This design was run with modified .lib files in place of the original ASAP7 PDK's. Gate delays, capacitances and power were changed (see the excerpt below), so these are not the results of the original ASAP7. The PDK's .lef, .gds and wire RC files are unchanged.

$ cat config.mk
export PLATFORM = asap7
export DESIGN_NAME = bus_arbiter
export DESIGN_NICKNAME = d
export VERILOG_FILES = /design/src/rtl/bus_arbiter.sv
export SDC_FILE = /design/constraint.sdc
export NUM_CORES = 1
export LEC_CHECK = 0
export BUFFER_PORTS_ARGS = -buffer_cell BUFx2_ASAP7_75t_R
export CORE_AREA = 1 1 15.6 15.8
export CORNER = TC
export DETAILED_ROUTE_END_ITERATION = 10
export DIE_AREA = 0 0 16.6 16.8
export HOLD_SLACK_MARGIN = 12.0
export PLACE_DENSITY = 0.57
export SYNTH_ARGS = -nofsm -noshare
export SYNTH_HDL_FRONTEND = slang
export SYNTH_SLANG_ARGS = --single-unit
export TC_NLDM_LIB_FILES = /design/modified/asap7sc7p5t_AO_RVT_TT_nldm_211120.lib /design/modified/asap7sc7p5t_INVBUF_RVT_TT_nldm_220122.lib /design/modified/asap7sc7p5t_OA_RVT_TT_nldm_211120.lib /design/modified/asap7sc7p5t_SIMPLE_RVT_TT_nldm_211120.lib /design/modified/asap7sc7p5t_SEQ_RVT_TT_nldm_220123.lib
$ cat constraint.sdc
# times in ps, capacitances in fF
create_clock -name clock -period 732 [get_ports clock]
set_clock_uncertainty 20 [all_clocks]
set_input_delay 109.8 -clock clock [delete_from_list [all_inputs] [get_ports clock]]
set_output_delay 109.8 -clock clock [all_outputs]
set_load 2 [all_outputs]
$ cat src/rtl/bus_arbiter.sv
// Two-requester round-robin bus arbiter: latches the winner's command, drives the
// shared burst interface, counts beats and returns read data / completion to the owner.
module bus_arbiter #(
    parameter int DATA_W = 32,
    parameter int ADDR_W = 4,
    parameter int LEN_W  = 4
) (
    input  logic              clock,
    input  logic              reset,

    input  logic              io_m0_req,
    input  logic              io_m0_wr,
    input  logic              io_m0_rd,
    input  logic [ADDR_W-1:0] io_m0_address,
    input  logic [LEN_W-1:0]  io_m0_length,
    input  logic [DATA_W-1:0] io_m0_wdata,
    output logic              io_m0_grant,
    output logic [DATA_W-1:0] io_m0_rdata,
    output logic              io_m0_rvalid,
    output logic              io_m0_done,

    input  logic              io_m1_req,
    input  logic              io_m1_wr,
    input  logic              io_m1_rd,
    input  logic [ADDR_W-1:0] io_m1_address,
    input  logic [LEN_W-1:0]  io_m1_length,
    input  logic [DATA_W-1:0] io_m1_wdata,
    output logic              io_m1_grant,
    output logic [DATA_W-1:0] io_m1_rdata,
    output logic              io_m1_rvalid,
    output logic              io_m1_done,

    output logic              io_bus_start,
    output logic              io_bus_wr,
    output logic              io_bus_rd,
    output logic [ADDR_W-1:0] io_bus_address,
    output logic [LEN_W-1:0]  io_bus_length,
    output logic [DATA_W-1:0] io_bus_wdata,
    input  logic [DATA_W-1:0] io_bus_rdata,
    input  logic              io_bus_beat
);

    typedef enum logic [1:0] {
        IDLE  = 2'd0,
        BURST = 2'd1,
        DONE  = 2'd2
    } state_t;

    state_t              state_q;
    logic                last_grant_q;
    logic                owner_q;
    logic [LEN_W-1:0]    cnt_q;
    logic                wr_q;
    logic                rd_q;
    logic [ADDR_W-1:0]   addr_q;
    logic [LEN_W-1:0]    len_q;
    logic                start_q;
    logic                grant0_q;
    logic                grant1_q;
    logic [DATA_W-1:0]   rdata0_q;
    logic [DATA_W-1:0]   rdata1_q;
    logic                rvalid0_q;
    logic                rvalid1_q;
    logic                done0_q;
    logic                done1_q;

    logic                win_d;
    logic                sel_wr_d;
    logic                sel_rd_d;
    logic [ADDR_W-1:0]   sel_addr_d;
    logic [LEN_W-1:0]    sel_len_d;
    logic [LEN_W-1:0]    len_eff_d;

    // On contention the requester that did not win last time is preferred.
    always_comb begin
        if (io_m0_req && io_m1_req) begin
            win_d = ~last_grant_q;
        end else begin
            win_d = io_m1_req;
        end
    end

    always_comb begin
        sel_wr_d   = win_d ? io_m1_wr      : io_m0_wr;
        sel_addr_d = win_d ? io_m1_address : io_m0_address;
        sel_len_d  = win_d ? io_m1_length  : io_m0_length;
        // Write wins over read; read is implied when neither is set.
        sel_rd_d   = win_d ? ((io_m1_rd & ~io_m1_wr) | (~io_m1_rd & ~io_m1_wr))
                           : ((io_m0_rd & ~io_m0_wr) | (~io_m0_rd & ~io_m0_wr));
        len_eff_d  = (sel_len_d == '0) ? LEN_W'(1) : sel_len_d;
    end

    always_ff @(posedge clock or posedge reset) begin
        if (reset) begin
            state_q      <= IDLE;
            last_grant_q <= 1'b1;
            owner_q      <= 1'b0;
            cnt_q        <= '0;
            wr_q         <= 1'b0;
            rd_q         <= 1'b0;
            addr_q       <= '0;
            len_q        <= '0;
            start_q      <= 1'b0;
            grant0_q     <= 1'b0;
            grant1_q     <= 1'b0;
            rdata0_q     <= '0;
            rdata1_q     <= '0;
            rvalid0_q    <= 1'b0;
            rvalid1_q    <= 1'b0;
            done0_q      <= 1'b0;
            done1_q      <= 1'b0;
        end else begin
            rvalid0_q <= 1'b0;
            rvalid1_q <= 1'b0;
            done0_q   <= 1'b0;
            done1_q   <= 1'b0;
            case (state_q)
                IDLE: begin
                    if (io_m0_req || io_m1_req) begin
                        owner_q  <= win_d;
                        wr_q     <= sel_wr_d;
                        rd_q     <= sel_rd_d;
                        addr_q   <= sel_addr_d;
                        len_q    <= len_eff_d;
                        cnt_q    <= len_eff_d;
                        grant0_q <= ~win_d;
                        grant1_q <= win_d;
                        start_q  <= 1'b1;
                        state_q  <= BURST;
                    end
                end
                BURST: begin
                    if (io_bus_beat) begin
                        cnt_q <= cnt_q - LEN_W'(1);
                        if (rd_q) begin
                            if (owner_q) begin
                                rdata1_q  <= io_bus_rdata;
                                rvalid1_q <= 1'b1;
                            end else begin
                                rdata0_q  <= io_bus_rdata;
                                rvalid0_q <= 1'b1;
                            end
                        end
                        // Final beat: its data is still captured above.
                        if (cnt_q == LEN_W'(1)) begin
                            start_q <= 1'b0;
                            done0_q <= ~owner_q;
                            done1_q <= owner_q;
                            state_q <= DONE;
                        end
                    end
                end
                DONE: begin
                    grant0_q     <= 1'b0;
                    grant1_q     <= 1'b0;
                    last_grant_q <= owner_q;
                    state_q      <= IDLE;
                end
                default: begin
                    state_q <= IDLE;
                end
            endcase
        end
    end

    assign io_m0_grant    = grant0_q;
    assign io_m1_grant    = grant1_q;
    assign io_m0_rdata    = rdata0_q;
    assign io_m1_rdata    = rdata1_q;
    assign io_m0_rvalid   = rvalid0_q;
    assign io_m1_rvalid   = rvalid1_q;
    assign io_m0_done     = done0_q;
    assign io_m1_done     = done1_q;

    assign io_bus_start   = start_q;
    assign io_bus_wr      = wr_q;
    assign io_bus_rd      = rd_q;
    assign io_bus_address = addr_q;
    assign io_bus_length  = len_q;
    assign io_bus_wdata   = start_q ? (owner_q ? io_m1_wdata : io_m0_wdata) : '0;

    a_grant_onehot : assert property (@(posedge clock) disable iff (reset)
        !(grant0_q && grant1_q));

endmodule

$ cat asap7_excerpts/config.mk
# Some lines of asap7/config.mk
# A value set with ?= is a default, which the design's own settings replace.
export DONT_USE_CELLS          = *x1p*_ASAP7* *xp*_ASAP7*
export DONT_USE_CELLS          += SDF* ICG*
export MIN_ROUTING_LAYER       ?= M2
export MIN_CLK_ROUTING_LAYER   ?= M4
export MAX_ROUTING_LAYER       ?= M7
$ cat asap7_excerpts/tech.lef
# Some lines of asap7/lef/asap7_tech_1x_201209.lef
LAYER M2
  TYPE ROUTING ;
  DIRECTION HORIZONTAL ;
  WIDTH 0.018 ;
  PITCH 0.045 0.036 ;
END M2
LAYER M3
  TYPE ROUTING ;
  DIRECTION VERTICAL ;
  PITCH 0.036 ;
  WIDTH 0.018 ;
END M3
LAYER M4
  TYPE ROUTING ;
  DIRECTION HORIZONTAL ;
  PITCH 0.048 ;
  WIDTH 0.024 ;
END M4
LAYER M5
  TYPE ROUTING ;
  DIRECTION VERTICAL ;
  PITCH 0.048 ;
  WIDTH 0.024 ;
END M5
LAYER M6
  TYPE ROUTING ;
  DIRECTION HORIZONTAL ;
  PITCH 0.064 ;
  WIDTH 0.032 ;
END M6
LAYER M7
  TYPE ROUTING ;
  DIRECTION VERTICAL ;
  PITCH 0.064 ;
  WIDTH 0.032 ;
  TYPE ROUTING ;
  DIRECTION VERTICAL ;
END M7
# Some lines of asap7/lef/asap7sc7p5t_28_R_1x_220121a.lef
SITE asap7sc7p5t
  CLASS CORE ;
  SIZE 0.054 BY 0.270 ;
END asap7sc7p5t
$ cat asap7_excerpts/setRC.tcl
# Some lines of asap7/setRC.tcl
# Resistance in kohm and capacitance in fF, per um of wire. Final timing uses extracted values instead.
set_layer_rc -layer M2 -resistance 4.62311E-02 -capacitance 1.84542E-01
set_layer_rc -layer M3 -resistance 3.63251E-02 -capacitance 1.53955E-01
set_layer_rc -layer M4 -resistance 2.03083E-02 -capacitance 1.89434E-01
set_layer_rc -layer M5 -resistance 1.93005E-02 -capacitance 1.71593E-01
set_layer_rc -layer M6 -resistance 1.18619E-02 -capacitance 1.76146E-01
set_layer_rc -layer M7 -resistance 1.25311E-02 -capacitance 1.47030E-01
set_wire_rc -signal -resistance 3.23151E-02 -capacitance 1.73323E-01
set_wire_rc -clock -resistance 5.13971E-02 -capacitance 1.44549E-01
$ cat asap7_excerpts/modified/cells.lib
/* modified .lib (not the original values) */
/* Excerpt of the modified library that the flow read. Cells: for some kinds of gate, the type with
   the most total area after synthesis of the first run. Some cells of the worst setup path after
   layout of the first run are included. Some of that path's arcs have their delay table, with only
   the index points near the path's slews and loads. Further tables are examples, with their first
   few index points only. Units and nominal conditions, the same in each file, are given once. Other
   cells, attributes and tables are omitted. */
/* /design/modified/asap7sc7p5t_AO_RVT_TT_nldm_211120.lib (modified) */
library (asap7sc7p5t_AO_RVT_TT_nldm_211120) {
  delay_model : table_lookup;
  capacitive_load_unit (1,ff);
  leakage_power_unit : "1pW";
  time_unit : "1ps";
  voltage_unit : "1V";
  nom_voltage : 0.7;
  lu_table_template (delay_template_7x7_x1) {
    variable_1 : input_net_transition;
    variable_2 : total_output_net_capacitance;
  }
  cell (AO21x1_ASAP7_75t_R) {
    area : 0.08748;
    leakage_power () {
      value : 173.506;
    }
    pin (Y) {
      direction : output;
      function : "(A1 * A2) + (B)";
      timing () {
        related_pin : "A1";
        timing_sense : positive_unate;
        timing_type : combinational;
        cell_rise (delay_template_7x7_x1) {
          index_1 ("5, 10");
          index_2 ("0.72, 1.44, 2.88");
          values ( \
            "23.2233, 27.7815, 36.0641", \
            "24.7664, 29.3224, 37.5974" \
          );
        }
      }
    }
    pin (A1) {
      direction : input;
      capacitance : 0.66167;
    }
    pin (A2) {
      direction : input;
      capacitance : 0.678324;
    }
    pin (B) {
      direction : input;
      capacitance : 0.679177;
    }
  }
}
/* /design/modified/asap7sc7p5t_INVBUF_RVT_TT_nldm_220122.lib (modified) */
library (asap7sc7p5t_INVBUF_RVT_TT_nldm_211120) {
  lu_table_template (delay_template_7x7_x1) {
    variable_1 : input_net_transition;
    variable_2 : total_output_net_capacitance;
  }
  cell (BUFx2_ASAP7_75t_R) {
    area : 0.0729;
    leakage_power () {
      value : 135.062;
    }
    pin (Y) {
      direction : output;
      function : "A";
      timing () {
        related_pin : "A";
        timing_sense : positive_unate;
        timing_type : combinational;
        cell_rise (delay_template_7x7_x1) {
          index_1 ("5, 10, 20");
          index_2 ("1.44, 2.88, 5.76");
          values ( \
            "18.1674, 21.7244, 28.134", \
            "20.0745, 23.5567, 30.0838", \
            "23.5402, 27.0459, 33.4272" \
          );
        }
      }
    }
    pin (A) {
      direction : input;
      capacitance : 0.667849;
    }
  }
  cell (INVx1_ASAP7_75t_R) {
    area : 0.04374;
    leakage_power () {
      value : 65.9949;
    }
    pin (Y) {
      direction : output;
      function : "!A";
      timing () {
        related_pin : "A";
        timing_sense : negative_unate;
        timing_type : combinational;
        cell_fall (delay_template_7x7_x1) {
          index_1 ("10, 20, 40, 80");
          index_2 ("23.04, 46.08");
          values ( \
            "60.8466, 117.509", \
            "63.4863, 120.16", \
            "68.9545, 125.538", \
            "79.9201, 136.431" \
          );
        }
      }
    }
    pin (A) {
      direction : input;
      capacitance : 0.818305;
    }
  }
}
/* /design/modified/asap7sc7p5t_OA_RVT_TT_nldm_211120.lib (modified) */
library (asap7sc7p5t_OA_RVT_TT_nldm_211120) {
  lu_table_template (delay_template_7x7_x1) {
    variable_1 : input_net_transition;
    variable_2 : total_output_net_capacitance;
  }
  power_lut_template (power_template_7x7_x1) {
    variable_1 : input_transition_time;
    variable_2 : total_output_net_capacitance;
  }
  cell (OA21x2_ASAP7_75t_R) {
    area : 0.10206;
    leakage_power () {
      value : 225.834;
    }
    pin (Y) {
      direction : output;
      function : "(A1 * B) + (A2 * B)";
      timing () {
        related_pin : "A2";
        timing_sense : positive_unate;
        timing_type : combinational;
        cell_rise (delay_template_7x7_x1) {
          index_1 ("160, 320");
          index_2 ("1.44, 2.88, 5.76");
          values ( \
            "67.6776, 73.434, 82.905", \
            "85.2523, 91.6746, 102.066" \
          );
        }
      }
      internal_power () {
        related_pin : "B";
        when : "(!A1 * A2)";
        rise_power (power_template_7x7_x1) {
          index_1 ("5, 10");
          index_2 ("1.44, 2.88");
          values ( \
            "0.135589, 0.142142", \
            "0.132699, 0.139053" \
          );
        }
      }
    }
    pin (A1) {
      direction : input;
      capacitance : 0.565778;
    }
    pin (A2) {
      direction : input;
      capacitance : 0.596589;
    }
    pin (B) {
      direction : input;
      capacitance : 0.584107;
    }
  }
}
/* /design/modified/asap7sc7p5t_SIMPLE_RVT_TT_nldm_211120.lib (modified) */
library (asap7sc7p5t_SIMPLE_RVT_TT_nldm_211120) {
  lu_table_template (delay_template_7x7_x1) {
    variable_1 : input_net_transition;
    variable_2 : total_output_net_capacitance;
  }
  power_lut_template (power_template_7x7_x1) {
    variable_1 : input_transition_time;
    variable_2 : total_output_net_capacitance;
  }
  cell (AND2x2_ASAP7_75t_R) {
    area : 0.08748;
    leakage_power () {
      value : 253.138;
    }
    pin (Y) {
      direction : output;
      function : "(A * B)";
      timing () {
        related_pin : "A";
        timing_sense : positive_unate;
        timing_type : combinational;
        cell_rise (delay_template_7x7_x1) {
          index_1 ("5, 10");
          index_2 ("1.44, 2.88");
          values ( \
            "19.4254, 23.0074", \
            "20.6363, 24.2075" \
          );
        }
      }
      internal_power () {
        related_pin : "B";
        rise_power (power_template_7x7_x1) {
          index_1 ("5, 10");
          index_2 ("1.44, 2.88, 5.76");
          values ( \
            "0.106809, 0.111645, 0.116596", \
            "0.104746, 0.109529, 0.114593" \
          );
        }
      }
    }
    pin (A) {
      direction : input;
      capacitance : 0.657323;
    }
    pin (B) {
      direction : input;
      capacitance : 0.715798;
    }
  }
  cell (NAND2x1_ASAP7_75t_R) {
    area : 0.08748;
    leakage_power () {
      value : 84.849;
    }
    pin (Y) {
      direction : output;
      function : "(!A) + (!B)";
      timing () {
        related_pin : "A";
        timing_sense : negative_unate;
        timing_type : combinational;
        cell_rise (delay_template_7x7_x1) {
          index_1 ("5, 10");
          index_2 ("0.72, 1.44, 2.88");
          values ( \
            "11.8299, 15.2091, 21.8", \
            "13.7854, 17.2756, 23.8445" \
          );
        }
      }
    }
    pin (A) {
      direction : input;
      capacitance : 0.990183;
    }
    pin (B) {
      direction : input;
      capacitance : 0.990331;
    }
  }
  cell (NOR3x1_ASAP7_75t_R) {
    area : 0.16038;
    leakage_power () {
      value : 158.329;
    }
    pin (Y) {
      direction : output;
      function : "(!A * !B * !C)";
      timing () {
        related_pin : "A";
        timing_sense : negative_unate;
        timing_type : combinational;
        cell_rise (delay_template_7x7_x1) {
          index_1 ("5, 10");
          index_2 ("0.72, 1.44, 2.88");
          values ( \
            "9.43825, 12.5156, 18.4933", \
            "10.8254, 13.9881, 19.9214" \
          );
        }
      }
    }
    pin (A) {
      direction : input;
      capacitance : 1.31584;
    }
    pin (B) {
      direction : input;
      capacitance : 1.27821;
    }
    pin (C) {
      direction : input;
      capacitance : 1.2352;
    }
  }
  cell (OR2x2_ASAP7_75t_R) {
    area : 0.08748;
    leakage_power () {
      value : 253.814;
    }
    pin (Y) {
      direction : output;
      function : "(A) + (B)";
    }
    pin (A) {
      direction : input;
      capacitance : 0.476314;
    }
    pin (B) {
      direction : input;
      capacitance : 0.489518;
    }
  }
  cell (OR4x1_ASAP7_75t_R) {
    area : 0.10206;
    pin (Y) {
      direction : output;
      function : "(A) + (B) + (C) + (D)";
      timing () {
        related_pin : "B";
        timing_sense : positive_unate;
        timing_type : combinational;
        cell_fall (delay_template_7x7_x1) {
          index_1 ("160, 320");
          index_2 ("23.04, 46.08");
          values ( \
            "112.241, 171.341", \
            "127.332, 186.765" \
          );
        }
      }
    }
    pin (A) {
      direction : input;
      capacitance : 0.560404;
    }
    pin (B) {
      direction : input;
      capacitance : 0.518744;
    }
    pin (C) {
      direction : input;
      capacitance : 0.51491;
    }
    pin (D) {
      direction : input;
      capacitance : 0.533198;
    }
  }
  cell (TIEHIx1_ASAP7_75t_R) {
    area : 0.04374;
    leakage_power () {
      value : 0.806686;
    }
    pin (H) {
      direction : output;
      function : "1";
    }
  }
}
/* /design/modified/asap7sc7p5t_SEQ_RVT_TT_nldm_220123.lib (modified) */
library (asap7sc7p5t_SEQ_RVT_TT_nldm_220123) {
  lu_table_template (delay_template_7x7) {
    variable_1 : input_net_transition;
    variable_2 : total_output_net_capacitance;
  }
  power_lut_template (passive_power_template_7x1) {
    variable_1 : input_transition_time;
  }
  cell (DFFASRHQNx1_ASAP7_75t_R) {
    area : 0.37908;
    leakage_power () {
      value : 435.718;
    }
    pin (QN) {
      direction : output;
      function : "IQN";
      timing () {
        related_pin : "CLK";
        timing_sense : non_unate;
        timing_type : rising_edge;
        cell_rise (delay_template_7x7) {
          index_1 ("20, 40");
          index_2 ("1.44, 2.88");
          values ( \
            "69.5722, 79.2061", \
            "75.8586, 85.5048" \
          );
        }
      }
    }
    pin (CLK) {
      direction : input;
      capacitance : 0.527705;
      internal_power () {
        when : "(!D * !RESETN * !SETN * !QN)";
        rise_power (passive_power_template_7x1) {
          index_1 ("5, 10");
          values ( \
            "0.144188, 0.142618" \
          );
        }
      }
    }
    pin (D) {
      direction : input;
      capacitance : 0.640314;
    }
    pin (RESETN) {
      direction : input;
      capacitance : 0.843361;
    }
    pin (SETN) {
      direction : input;
      capacitance : 1.23057;
    }
    ff (IQN,IQNN) {
      clear : "!SETN";
      clocked_on : "CLK";
      next_state : "!D";
      preset : "!RESETN";
    }
  }
}
The following results are with the modified .lib, not the original.
Yosys cells after proc, flatten, opt, wreduce, memory -nomap -nowiden --
Index checks and enable logic that the tools add are counted.
Operators by class: add/sub/neg operators 1, equality and inequality tests 6, muxes and demuxes 37, bitwise operators 13, reduce and logical (&&, ||, !) cells 13
Operators by type and width (number):
- 32-bit two-way mux | 2
- 1-bit two-way mux | 22
- 4-bit two-way mux | 5
- 4-bit AND reduction | 3
- 4-bit one-hot mux with 2 select lines | 1
- 1-bit NOT | 7
- 2-bit two-way mux | 3
- 2-bit != test (second input constant) | 3
- 1-bit one-hot mux with 2 select lines | 3
- 3-bit AND reduction | 2
- 1-bit bitwise AND | 4
- 4-bit by 1-bit == test with 1-bit output (second input constant) | 1
- 4-bit zero test | 1
- 2-bit one-hot mux with 2 select lines | 1
- 2-bit AND reduction | 2
- 2-bit nonzero test | 2
- 4-bit by 1-bit subtractor with 4-bit output (second input constant) | 1
- 2-bit by 1-bit == test with 1-bit output (second input constant) | 1
- 2-bit == test (second input constant) | 1
- 2-bit zero test | 1
- 1-bit OR | 2
- 1-bit logical AND | 1
- 1-bit logical OR | 1
Word-level totals: register bits after elaboration 89, bits of input ports 121, output and inout bits 113, logic and storage cells 87

Logic depth before layout (Yosys ltp) --
Gate-level depths: netlist of the first run.
depth after elaboration 7, mapped depth 7, mapped depth without buffers 5

Least setup slack after synthesis of the first run --
Ideal clock, no wire load.
path kind reg-to-output, start point register owner_q, end point output port io_bus_wdata[10], data arrival time 220.0 ps, required time 602.2 ps, setup slack 382.2 ps, cell stages (with the launch flop) 5, buffers on the path 1, cell sequence DFFASRHQNx1 -> INVx1 -> BUFx2 -> AO21x1 -> AND2x2
On the way: cells in the longest elaborated chain, start to end 2
Ends and longest elaborated chain:
- start: declaration | RTL line 51 | logic owner_q;
- start signal: assignment | RTL line 120 | owner_q <= win_d;
- 32-bit two-way mux (2 in series) | RTL line 180 | assign io_bus_wdata = start_q ? (owner_q ? io_m1_wdata : io_m0_wdata) : '0;
- end: declaration | RTL line 38 | output logic [DATA_W-1:0] io_bus_wdata,
No other way between the ends.

Worst setup path in the final report of the first run --
start point register owner_q, end point register rdata0_q[5] (netlist: io_m0_rdata[5])
On the way: cells in the longest elaborated chain, start to end 2
Ends and longest elaborated chain:
- 1-bit NOT (no line)
- 4-bit AND reduction (no line)
- end signal: assignment | RTL line 140 | rdata0_q <= io_bus_rdata;
- end: declaration | RTL line 60 | logic [DATA_W-1:0] rdata0_q;
No other way between the ends. A chain may end at the register's enable or synchronous reset.

The excerpt's cells in the synthesized netlist of the first run --
Instances and area:
- DFFASRHQNx1 | number 89, area 33.738 um2
- OA21x2 | number 74, area 7.552 um2
- AND2x2 | number 79, area 6.911 um2
- OR2x2 | number 64, area 5.599 um2
- INVx1 | number 94, area 4.112 um2
- AO21x1 | number 41, area 3.587 um2
- BUFx2 | number 24, area 1.750 um2
- NAND2x1 | number 6, area 0.525 um2
- OR4x1 | number 2, area 0.204 um2
- NOR3x1 | number 1, area 0.160 um2
- TIEHIx1 | number 1, area 0.044 um2
- other types (13) | number 39, area 4.301 um2
- all cells | number 514, area 68.482 um2

Worst setup path after layout of the first run, arc by arc --
Extracted parasitics: loads include the wires, and delays are computed at the effective capacitance, not at the whole load.
Start of the path: path kind reg-to-reg, clock arrival at the launching flip-flop 74.4 ps
Arc by arc:
- DFFASRHQNx1 | pins CLK->QN, transitions rise->rise, input wire delay 0.0 ps, slew at the input 33.5 ps, output load 1.64 fF, arc delay 75.2 ps, arrival at the output 149.6 ps
- INVx1 | pins A->Y, transitions rise->fall, input wire delay 0.0 ps, slew at the input 31.9 ps, output load 28.60 fF, arc delay 76.0 ps, arrival at the output 225.6 ps
- OR4x1 | pins B->Y, transitions fall->fall, input wire delay 1.4 ps, slew at the input 162.6 ps, output load 24.85 fF, arc delay 108.7 ps, arrival at the output 335.7 ps
- INVx1 | pins A->Y, transitions fall->rise, input wire delay 12.6 ps, slew at the input 158.0 ps, output load 27.44 fF, arc delay 125.1 ps, arrival at the output 473.4 ps
- OA21x2 | pins A2->Y, transitions rise->rise, input wire delay 11.4 ps, slew at the input 208.9 ps, output load 0.80 fF, arc delay 70.4 ps, arrival at the output 555.2 ps
End of the path: data arrival time 555.3 ps, required time 764.4 ps, setup slack 209.1 ps

The following results are with the modified .lib, not the original.
==> results of run 1 <==
-- per-layer routing --
layer,global-route usage,up-vias,wire length [um]
M1,-,2117,-
M2,0.165,2860,680
M3,0.133,365,745
M4,0.0350,189,156
M5,0.0464,0,196
M6,0,0,0
M7,0,-,0
-- per-stage QoR --
| step | setup WS (ps) | cell area (um2) | utilization |
|---|---|---|---|
| finish | 209 | 92.3 | 0.436 |
| global route | 180 | 92.3 | 0.436 |
| CTS | 210 | 92.3 | 0.436 |
| detailed placement | 211 | 90.5 | 0.427 |
| global placement | 209 | 90.5 | 0.427 |
| floorplan | 300 | 72.3 | - |
-- worst max-delay path, cell delays in order, from the launching register on --
cell and delay (ps):
DFFASRHQNx1 75, INVx1 76, OR4x1 109, INVx1 125
OA21x2 70
-- layout make-up --
type	instances	area, um2	area share
sequential	89	33.7	0.366
multi-input combinational	304	28.5	0.309
timing repair buffer	233	17.0	0.184
inverter	94	4.13	0.0447
tie	89	3.89	0.0422
tap	108	3.15	0.0341
clock buffer	11	1.41	0.0153
clock inverter	5	0.394	0.00427
-- Yosys cell counts --
master and instances:
NOR2x1 1, AO32x1 3, AOI21x1 1, BUFx6f 2, BUFx2 24, OR3x1 9
AND2x2 79, OR2x2 64, DFFASRHQNx1 89, AND3x1 5, AND5x1 1, AOI22x1 1
OA211x2 4, AND2x4 1, OAI21x1 8, AO22x1 2, NAND3x1 1, OR4x1 2
AO21x1 41, TIEHIx1 1, NAND2x1 6, OA21x2 74, INVx1 94, NOR3x1 1
-- registers in the layout, indices dropped and copies added, names as in the netlist --
| name | count |
|---|---|
| io_bus_start | 1 |
| state_q | 2 |
| io_m0_rdata | 32 |
| io_bus_wr | 1 |
| io_bus_rd | 1 |
| io_m1_rdata | 32 |
| io_m1_done | 1 |
| cnt_q | 4 |
| io_m0_rvalid | 1 |
| io_bus_length | 4 |
| io_bus_address | 4 |
| io_m1_rvalid | 1 |
| owner_q | 1 |
| io_m0_done | 1 |
| io_m0_grant | 1 |
| last_grant_q | 1 |
| io_m1_grant | 1 |
-- power breakdown --
group / internal, mW / switching (mW)
clock: 0.0291 / 0.0591
sequential: 0.133 / 0.0336
combinational: 0.167 / 0.235
-- how the worst min path moves through the flow --
| stage | from | end | slack (ps) |
|---|---|---|---|
| 2_1_floorplan | io_bus_start | io_bus_start | 49 |
| 3_3_place_gp | io_bus_start | io_bus_start | 51 |
| 3_5_place_dp | io_bus_start | io_bus_start | 51 |
| 4_1_cts | reset | io_m0_rdata[5] | 35 |
| 5_1_grt | reset | io_m0_rdata[5] | 27 |
| 6_report | reset | io_m0_rdata[5] | 29 |
-- logic make-up (layout without fill, tap and decap cells) --
kind of cell,after synthesis,after routing,share of synthesized area
compound gates,134,134,0.196
buf+inv,120,343,0.0898
flops,89,89,0.493
other cells,1,89,0.000639
simple gates,170,170,0.221
==> flow_summary.json, run 1 <==
{
  "netlist.area_leader.share": 0.493,
  "rsz0062_at_grt": "false",
  "vias": 5531,
  "grt_start_max_net_pins": 53,
  "crit_type": "flop to flop",
  "r2r_start": "owner_q",
  "drt_first_pass_iters": 2,
  "start_kind": "flop",
  "total_power_mw": 0.658,
  "ant_nets": 0,
  "ys_types": 24,
  "clk_path_buf_depth": 2,
  "die_w_um": 16.6,
  "postSynthCellCount": 514,
  "drive_above_1_share": 0.572,
  "wl_per_cell_um": 1.91,
  "r2r-end": "io_m0_rdata[5]",
  "nets": 941,
  "vias_per_cell": 5.93,
  "cts_root_buf": "BUFx4",
  "reg2reg_depth": 4,
  "ys_ff_latch": 89,
  "gr-total-overflow": 0,
  "tns_ps": 0,
  "setup-violations-final": 0,
  "area_delta_synth_final_pct": 34.7,
  "cp.arrival_ps": 555,
  "first_global_vias": 5141,
  "drc": 0,
  "num_rows": 54,
  "crit_required_ps": 764,
  "grt_first_pass_wirelength_um": 2670,
  "antenna_cells": 0,
  "cts_sinks": 89,
  "min_period_ps": 523,
  "synth_area_leaders": "DFFASRHQNx1, OA21x2, AND2x2, OR2x2, INVx1",
  "numPortBuffers": 231,
  "finalNonFillerCells": 933,
  "hp-class": "input port to async pin",
  "endpoint_kind": "flop",
  "drv_cap": 0,
  "mostFrequentLayoutCell": "BUFx2",
  "design.core.area_um2": 212,
  "dp.cells": 917,
  "crit_end": "io_m0_rdata[5]",
  "io_pins": 234,
  "hold_viol_final": 0,
  "most-common-layout-cells": "BUFx2, INVx1, DFFASRHQNx1, TIEHIx1, AND2x2",
  "grt_usage": 0.0761,
  "post_cts_resized": 0,
  "wl_um": 1780,
  "startpoint": "owner_q",
  "gp_congestion": 0.547,
  "postCtsHoldBufs": 0,
  "clk_latency_ps": 75,
  "cts_setup_buffers": 0,
  "cts_tree": "done",
  "die-area_um2": 279,
  "initial_core_util": 0.323,
  "drtIter0Drc": 74,
  "peakVddDrop_v": 0.00172,
  "htree_levels": 3,
  "synth_warnings": 1,
  "crit_fanout": 36,
  "status": "completed",
  "ff2ff_setup_slack_ps": 209,
  "leakage_nw": 91.8,
  "fin_crit_sh": 0.714,
  "whs_ps": 28.8,
  "drv_slew": 0,
  "yosys.area.top_type": "DFFASRHQNx1",
  "ys_seq_area_frac": 0.493,
  "tightestPinTransition_ps": 210,
  "path_clk_slew_ps": 34,
  "syn_avg_cell_area_um2": 0.133,
  "powerDensity_nw_per_um2": 7130,
  "fillCellCount": 1195,
  "syn_area_um2": 68.5,
  "dpl.hpwl_um": 1340,
  "slew_headroom": 0.345,
  "dieHeight_um": 16.8,
  "cts_made_buffers": 9,
  "fmax_mhz": 1910
}
Note: power is estimated with default switching activity, not from simulation.
==> run 2: changes to the inputs <==
PLACE_DENSITY = 0.59   (was 0.57)
clock period = 455 ps   (was 732 ps; I/O delays follow)
The following results are with the modified .lib, not the original.
==> flow_summary.json, run 2 (synthesis results as in run 1) <==
{
  "first_global_vias": 5359,
  "cp.arrival_ps": 342,
  "m2_length_um": 683,
  "antenna_cells": 0,
  "wl_per_cell_um": 1.82,
  "cp_slowest_cell": "DFFASRHQNx1",
  "hold_end": "io_m1_rvalid",
  "worstHoldPathCells": 4,
  "crit_type": "flop to primary output",
  "cts_made_buffers": 9,
  "initial_core_util": 0.323,
  "numPortBuffers": 231,
  "grt_start_max_net_pins": 39,
  "nets": 983,
  "powerDensity_nw_per_um2": 11200,
  "drc": 0,
  "vias": 5705,
  "clk_path_buf_depth": 2,
  "cts_tree": "done",
  "ant_nets": 0,
  "dp.cells": 923,
  "crit_chain": "INVx1 -> BUFx6f -> AO21x1 -> AND2x2 -> BUFx2",
  "r2r-end": "cnt_q[2]",
  "cts_setup_buffers": 0,
  "drt_first_pass_iters": 4,
  "dieHeight_um": 16.8,
  "grt_first_pass_wirelength_um": 2720,
  "grt_usage": 0.0764,
  "most-common-layout-cells": "BUFx2, INVx1, DFFASRHQNx1, TIEHIx1, AND2x2",
  "mostFrequentLayoutCell": "BUFx2",
  "vias_per_cell": 5.85,
  "die_w_um": 16.6,
  "tightestPinTransition_ps": 201,
  "postCtsHoldBufs": 36,
  "post_cts_resized": 0,
  "hp-class": "input port to flop",
  "setup-violations-final": 0,
  "ff2ff_setup_slack_ps": 59,
  "endpoint_kind": "primary output",
  "post-route-util": 0.454,
  "gp_congestion": 0.559,
  "cts_root_buf": "BUFx4",
  "num_rows": 54,
  "cpPeakStageDelay_ps": 77,
  "gr-total-overflow": 0,
  "cts_sinks": 89,
  "drtIter0Drc": 101,
  "tns_ps": 0,
  "drv_cap": 0,
  "peakVddDrop_v": 0.00235,
  "crit_fanout": 19,
  "wl_m4_um": 156,
  "start_kind": "flop",
  "io_pins": 234,
  "dpl.hpwl_um": 1340,
  "reg2reg_depth": 5,
  "path_clk_slew_ps": 34,
  "wl_um": 1770,
  "r2r_start": "state_q[1]",
  "fin_crit_sh": 0.946,
  "leakage_nw": 95.7,
  "rsz0062_at_grt": "false",
  "hold_viol_final": 0,
  "fmax_mhz": 2320,
  "area_delta_synth_final_pct": 40.3,
  "htree_levels": 3,
  "die-area_um2": 279,
  "dr_wl_m3_um": 757,
  "slew_headroom": 0.373,
  "status": "completed",
  "crit_required_ps": 367,
  "clk_latency_ps": 74,
  "drive_above_1_share": 0.593,
  "finalNonFillerCells": 975,
  "hold_start": "io_bus_beat",
  "design.core.area_um2": 212,
  "min_period_ps": 430,
  "drv_slew": 0,
  "routed.top_layer": "M5"
}
-- run 2: cell types whose count changed in the layout (fill, tap and decap cells not counted), sizes merged --
| cell | before | now |
|---|---|---|
| BUF | 244 | 286 |
| CKINVDC | 0 | 2 |
| INV | 99 | 97 |
-- run 2: final cells by class --
cell class              instances  area [um2]
flip-flops and latches         89        33.7
repair buffers                275        20.3
tie cells                      89        3.89
clock inverters                 5       0.860
well taps                     108        3.15
inverters                      94        4.13
clock buffers                  11        1.41
fillers                      1200         116
multi-input cells             304        28.5
-- run 2: metrics by stage --
step | setup slack, ps | cell area, um2 | hold slack, ps | total power [mW]
after global placement | 66.9 | 91.2 | 50.6 | 0.933
after floorplan | 64.4 | 72.3 | 48.6 | 0.735
after detailed placement | 66.8 | 91.2 | 51.1 | 0.935
final | 24.7 | 96.1 | 17.4 | 1.07
after global routing | 4.83 | 96.1 | 16.7 | 1.13
after CTS | 21.4 | 96.1 | 15.1 | 1.09
-- run 2: power breakdown --
group / internal (mW) / total (mW) / leakage (nW) / switching [mW]
Clock: 0.0475 / 0.145 / 2.47 / 0.0971
Combinational: 0.275 / 0.658 / 68.5 / 0.383
Sequential: 0.214 / 0.269 / 24.8 / 0.0550
-- run 2: routing by layer --
metal,vias up,global-route usage
M7,-,0
M6,0,0
M5,0,0.0440
M4,185,0.0277
M3,379,0.137
M2,2940,0.170
M1,2201,-
-- run 2: critical path: cells and delay by family (launching register included) --
family,cells,cell delay (ps)
AO/OA/AOI/OAI,1,34
buffers and inverters,3,129
flip-flops,1,77
AND/OR/NAND/NOR,1,23
-- run 2: worst max path at each step --
stage | start | endpoint | slack (ps) | depth (start not counted)
after global routing | owner_q | io_bus_wdata[1] | 5 | 5
after floorplan | reset | last_grant_q | 64 | 1
after CTS | owner_q | io_bus_wdata[1] | 21 | 5
after detailed placement | state_q[1] | cnt_q[2] | 67 | 5
after global placement | state_q[1] | cnt_q[2] | 67 | 5
final | owner_q | io_bus_wdata[1] | 25 | 5
==> run 3: changes to the inputs <==
GPL_TIMING_DRIVEN = 0   (was default)
RECOVER_POWER = 100   (was default)
The following results are with the modified .lib, not the original.
==> flow_summary.json, run 3 (synthesis results as in run 1) <==
{
  "crit_type": "flop to primary output",
  "min_period_ps": 431,
  "fin_crit_sh": 0.947,
  "total_power_mw": 1.09,
  "drtIter0Drc": 48,
  "design.core.area_um2": 212,
  "grt_start_max_net_pins": 33,
  "drc": 0,
  "powerDensity_nw_per_um2": 11200,
  "start_kind": "flop",
  "grt_usage": 0.0785,
  "grt_use_m2": 0.167,
  "grtUsagem4": 0.0284,
  "crit_required_ps": 367,
  "grt_first_pass_wirelength_um": 2780,
  "multi_input_area_um2": 28.5,
  "drv_slew": 0,
  "dr_wl_m3_um": 785,
  "fmax_mhz": 2320,
  "nets": 1004,
  "crit_buf_inv": 3,
  "r2r-end": "cnt_q[2]",
  "crit_fanout": 10,
  "vias_per_cell": 5.68,
  "use_m3": 0.146,
  "drt_first_pass_iters": 3,
  "gp_congestion": 0.562,
  "wl_m4_um": 145,
  "reg2reg_depth": 7,
  "m2_length_um": 680,
  "drv_cap": 0,
  "cp_top_family": "flip-flops",
  "busiest_layer": "M2",
  "clk_latency_ps": 73,
  "cp_slowest_cell": "DFFASRHQNx1",
  "critical_path_cell_count": 6,
  "numPortBuffers": 231,
  "rsz0062_at_grt": "false",
  "crit_end": "io_bus_wdata[12]",
  "drive_above_1_share": 0.601,
  "die-area_um2": 279,
  "slew_headroom": 0.372,
  "cts_made_buffers": 9,
  "wl_um": 1810,
  "endpoint_kind": "primary output",
  "first_global_vias": 5557,
  "dieHeight_um": 16.8,
  "hp-class": "input port to flop",
  "peakVddDrop_v": 0.00282,
  "num_rows": 54,
  "tightestPinTransition_ps": 201,
  "ant_nets": 0,
  "cts_tree": "done",
  "post_cts_resized": 0,
  "cp.arrival_ps": 343,
  "ff2ff_setup_slack_ps": 62,
  "tns_ps": 0,
  "cts_root_buf": "BUFx4",
  "io_pins": 234,
  "most-common-layout-cells": "BUFx2, INVx1, DFFASRHQNx1, TIEHIx1, AND2x2",
  "mostFrequentLayoutCell": "BUFx2",
  "path_clk_slew_ps": 34,
  "status": "completed",
  "vias": 5657,
  "initial_core_util": 0.323,
  "seq_area_um2": 33.7,
  "r2r_start": "state_q[1]",
  "die_w_um": 16.6,
  "startpoint": "owner_q",
  "antenna_cells": 0,
  "fillCellCount": 1207,
  "leakage_nw": 97.2,
  "crit_chain": "BUFx6f -> BUFx2 -> AND2x2 -> AO21x1 -> AND2x2 -> BUFx2",
  "clk_path_buf_depth": 2,
  "hold_viol_final": 0,
  "htree_levels": 3,
  "wl_per_cell_um": 1.81,
  "dpl.hpwl_um": 1440,
  "cts_sinks": 89,
  "area_delta_synth_final_pct": 41.7,
  "setup-violations-final": 0,
  "gr-total-overflow": 0,
  "cpPeakStageDelay_ps": 93
}
-- run 3: final cells by class --
| cell class | instances | share of cell area |
|---|---|---|
| timing repair buffer | 270 | 0.204 |
| multi-input combinational | 304 | 0.294 |
| tap | 108 | 0.0325 |
| sequential | 89 | 0.348 |
| inverter | 94 | 0.0424 |
| tie | 89 | 0.0401 |
| clock buffer | 12 | 0.0168 |
| buffer | 26 | 0.0195 |
| clock inverter | 4 | 0.00331 |
-- run 3: worst min path at each step --
stage | from | endpoint | cells past startpoint
finish | io_bus_rdata[26] | io_m1_rdata[26] | 4
floorplan | io_bus_start | io_bus_start | 1
CTS | io_bus_rdata[26] | io_m1_rdata[26] | 4
global route | io_bus_rdata[24] | io_m1_rdata[24] | 4
detailed placement | io_bus_start | io_bus_start | 1
global placement | io_bus_start | io_bus_start | 1
-- run 3: through the flow --
stage	cells	hold WS (ps)	area (um2)	setup WS (ps)	util
2_1_floorplan	602	48.6	72.3	64.4	-
3_3_place_gp	941	51.5	92.3	-38.6	0.436
3_5_place_dp	943	51.5	93.1	87.9	0.440
4_1_cts	995	23.0	97.7	2.35	0.461
5_1_grt	996	20.5	97.0	8.73	0.458
6_report	996	25.6	97.0	24.0	0.458
-- run 3: worst register-to-register path: cells and delay by family, from the launching register on --
kind	cells	stage delay, ps
DFF	1	104
and+or+nand+nor	1	37
buffers and inverters	2	71
AOI/OAI and AO/OA	4	155
-- run 3: where the power goes --
group          switching, mW  leakage, nW  internal (mW)
Clock                 0.0939         2.61         0.0536
Sequential            0.0528         24.8          0.214
Combinational          0.390         69.9          0.284
Total                  0.537         97.2          0.552
-- run 3: repair_timing --
action | in CTS | in global routing
hold buffers | 36 | 0
endpoints found under the hold margin | 91 | 0
endpoints found under the setup margin | 0 | 27
setup buffers | 0 | 1
-- run 3: routing by layer --
metal,part of all wire,vias to the layer above
M7,0,-
M6,0,0
M5,0.11,0
M4,0.080,193
M3,0.43,368
M2,0.38,2853
M1,-,2243
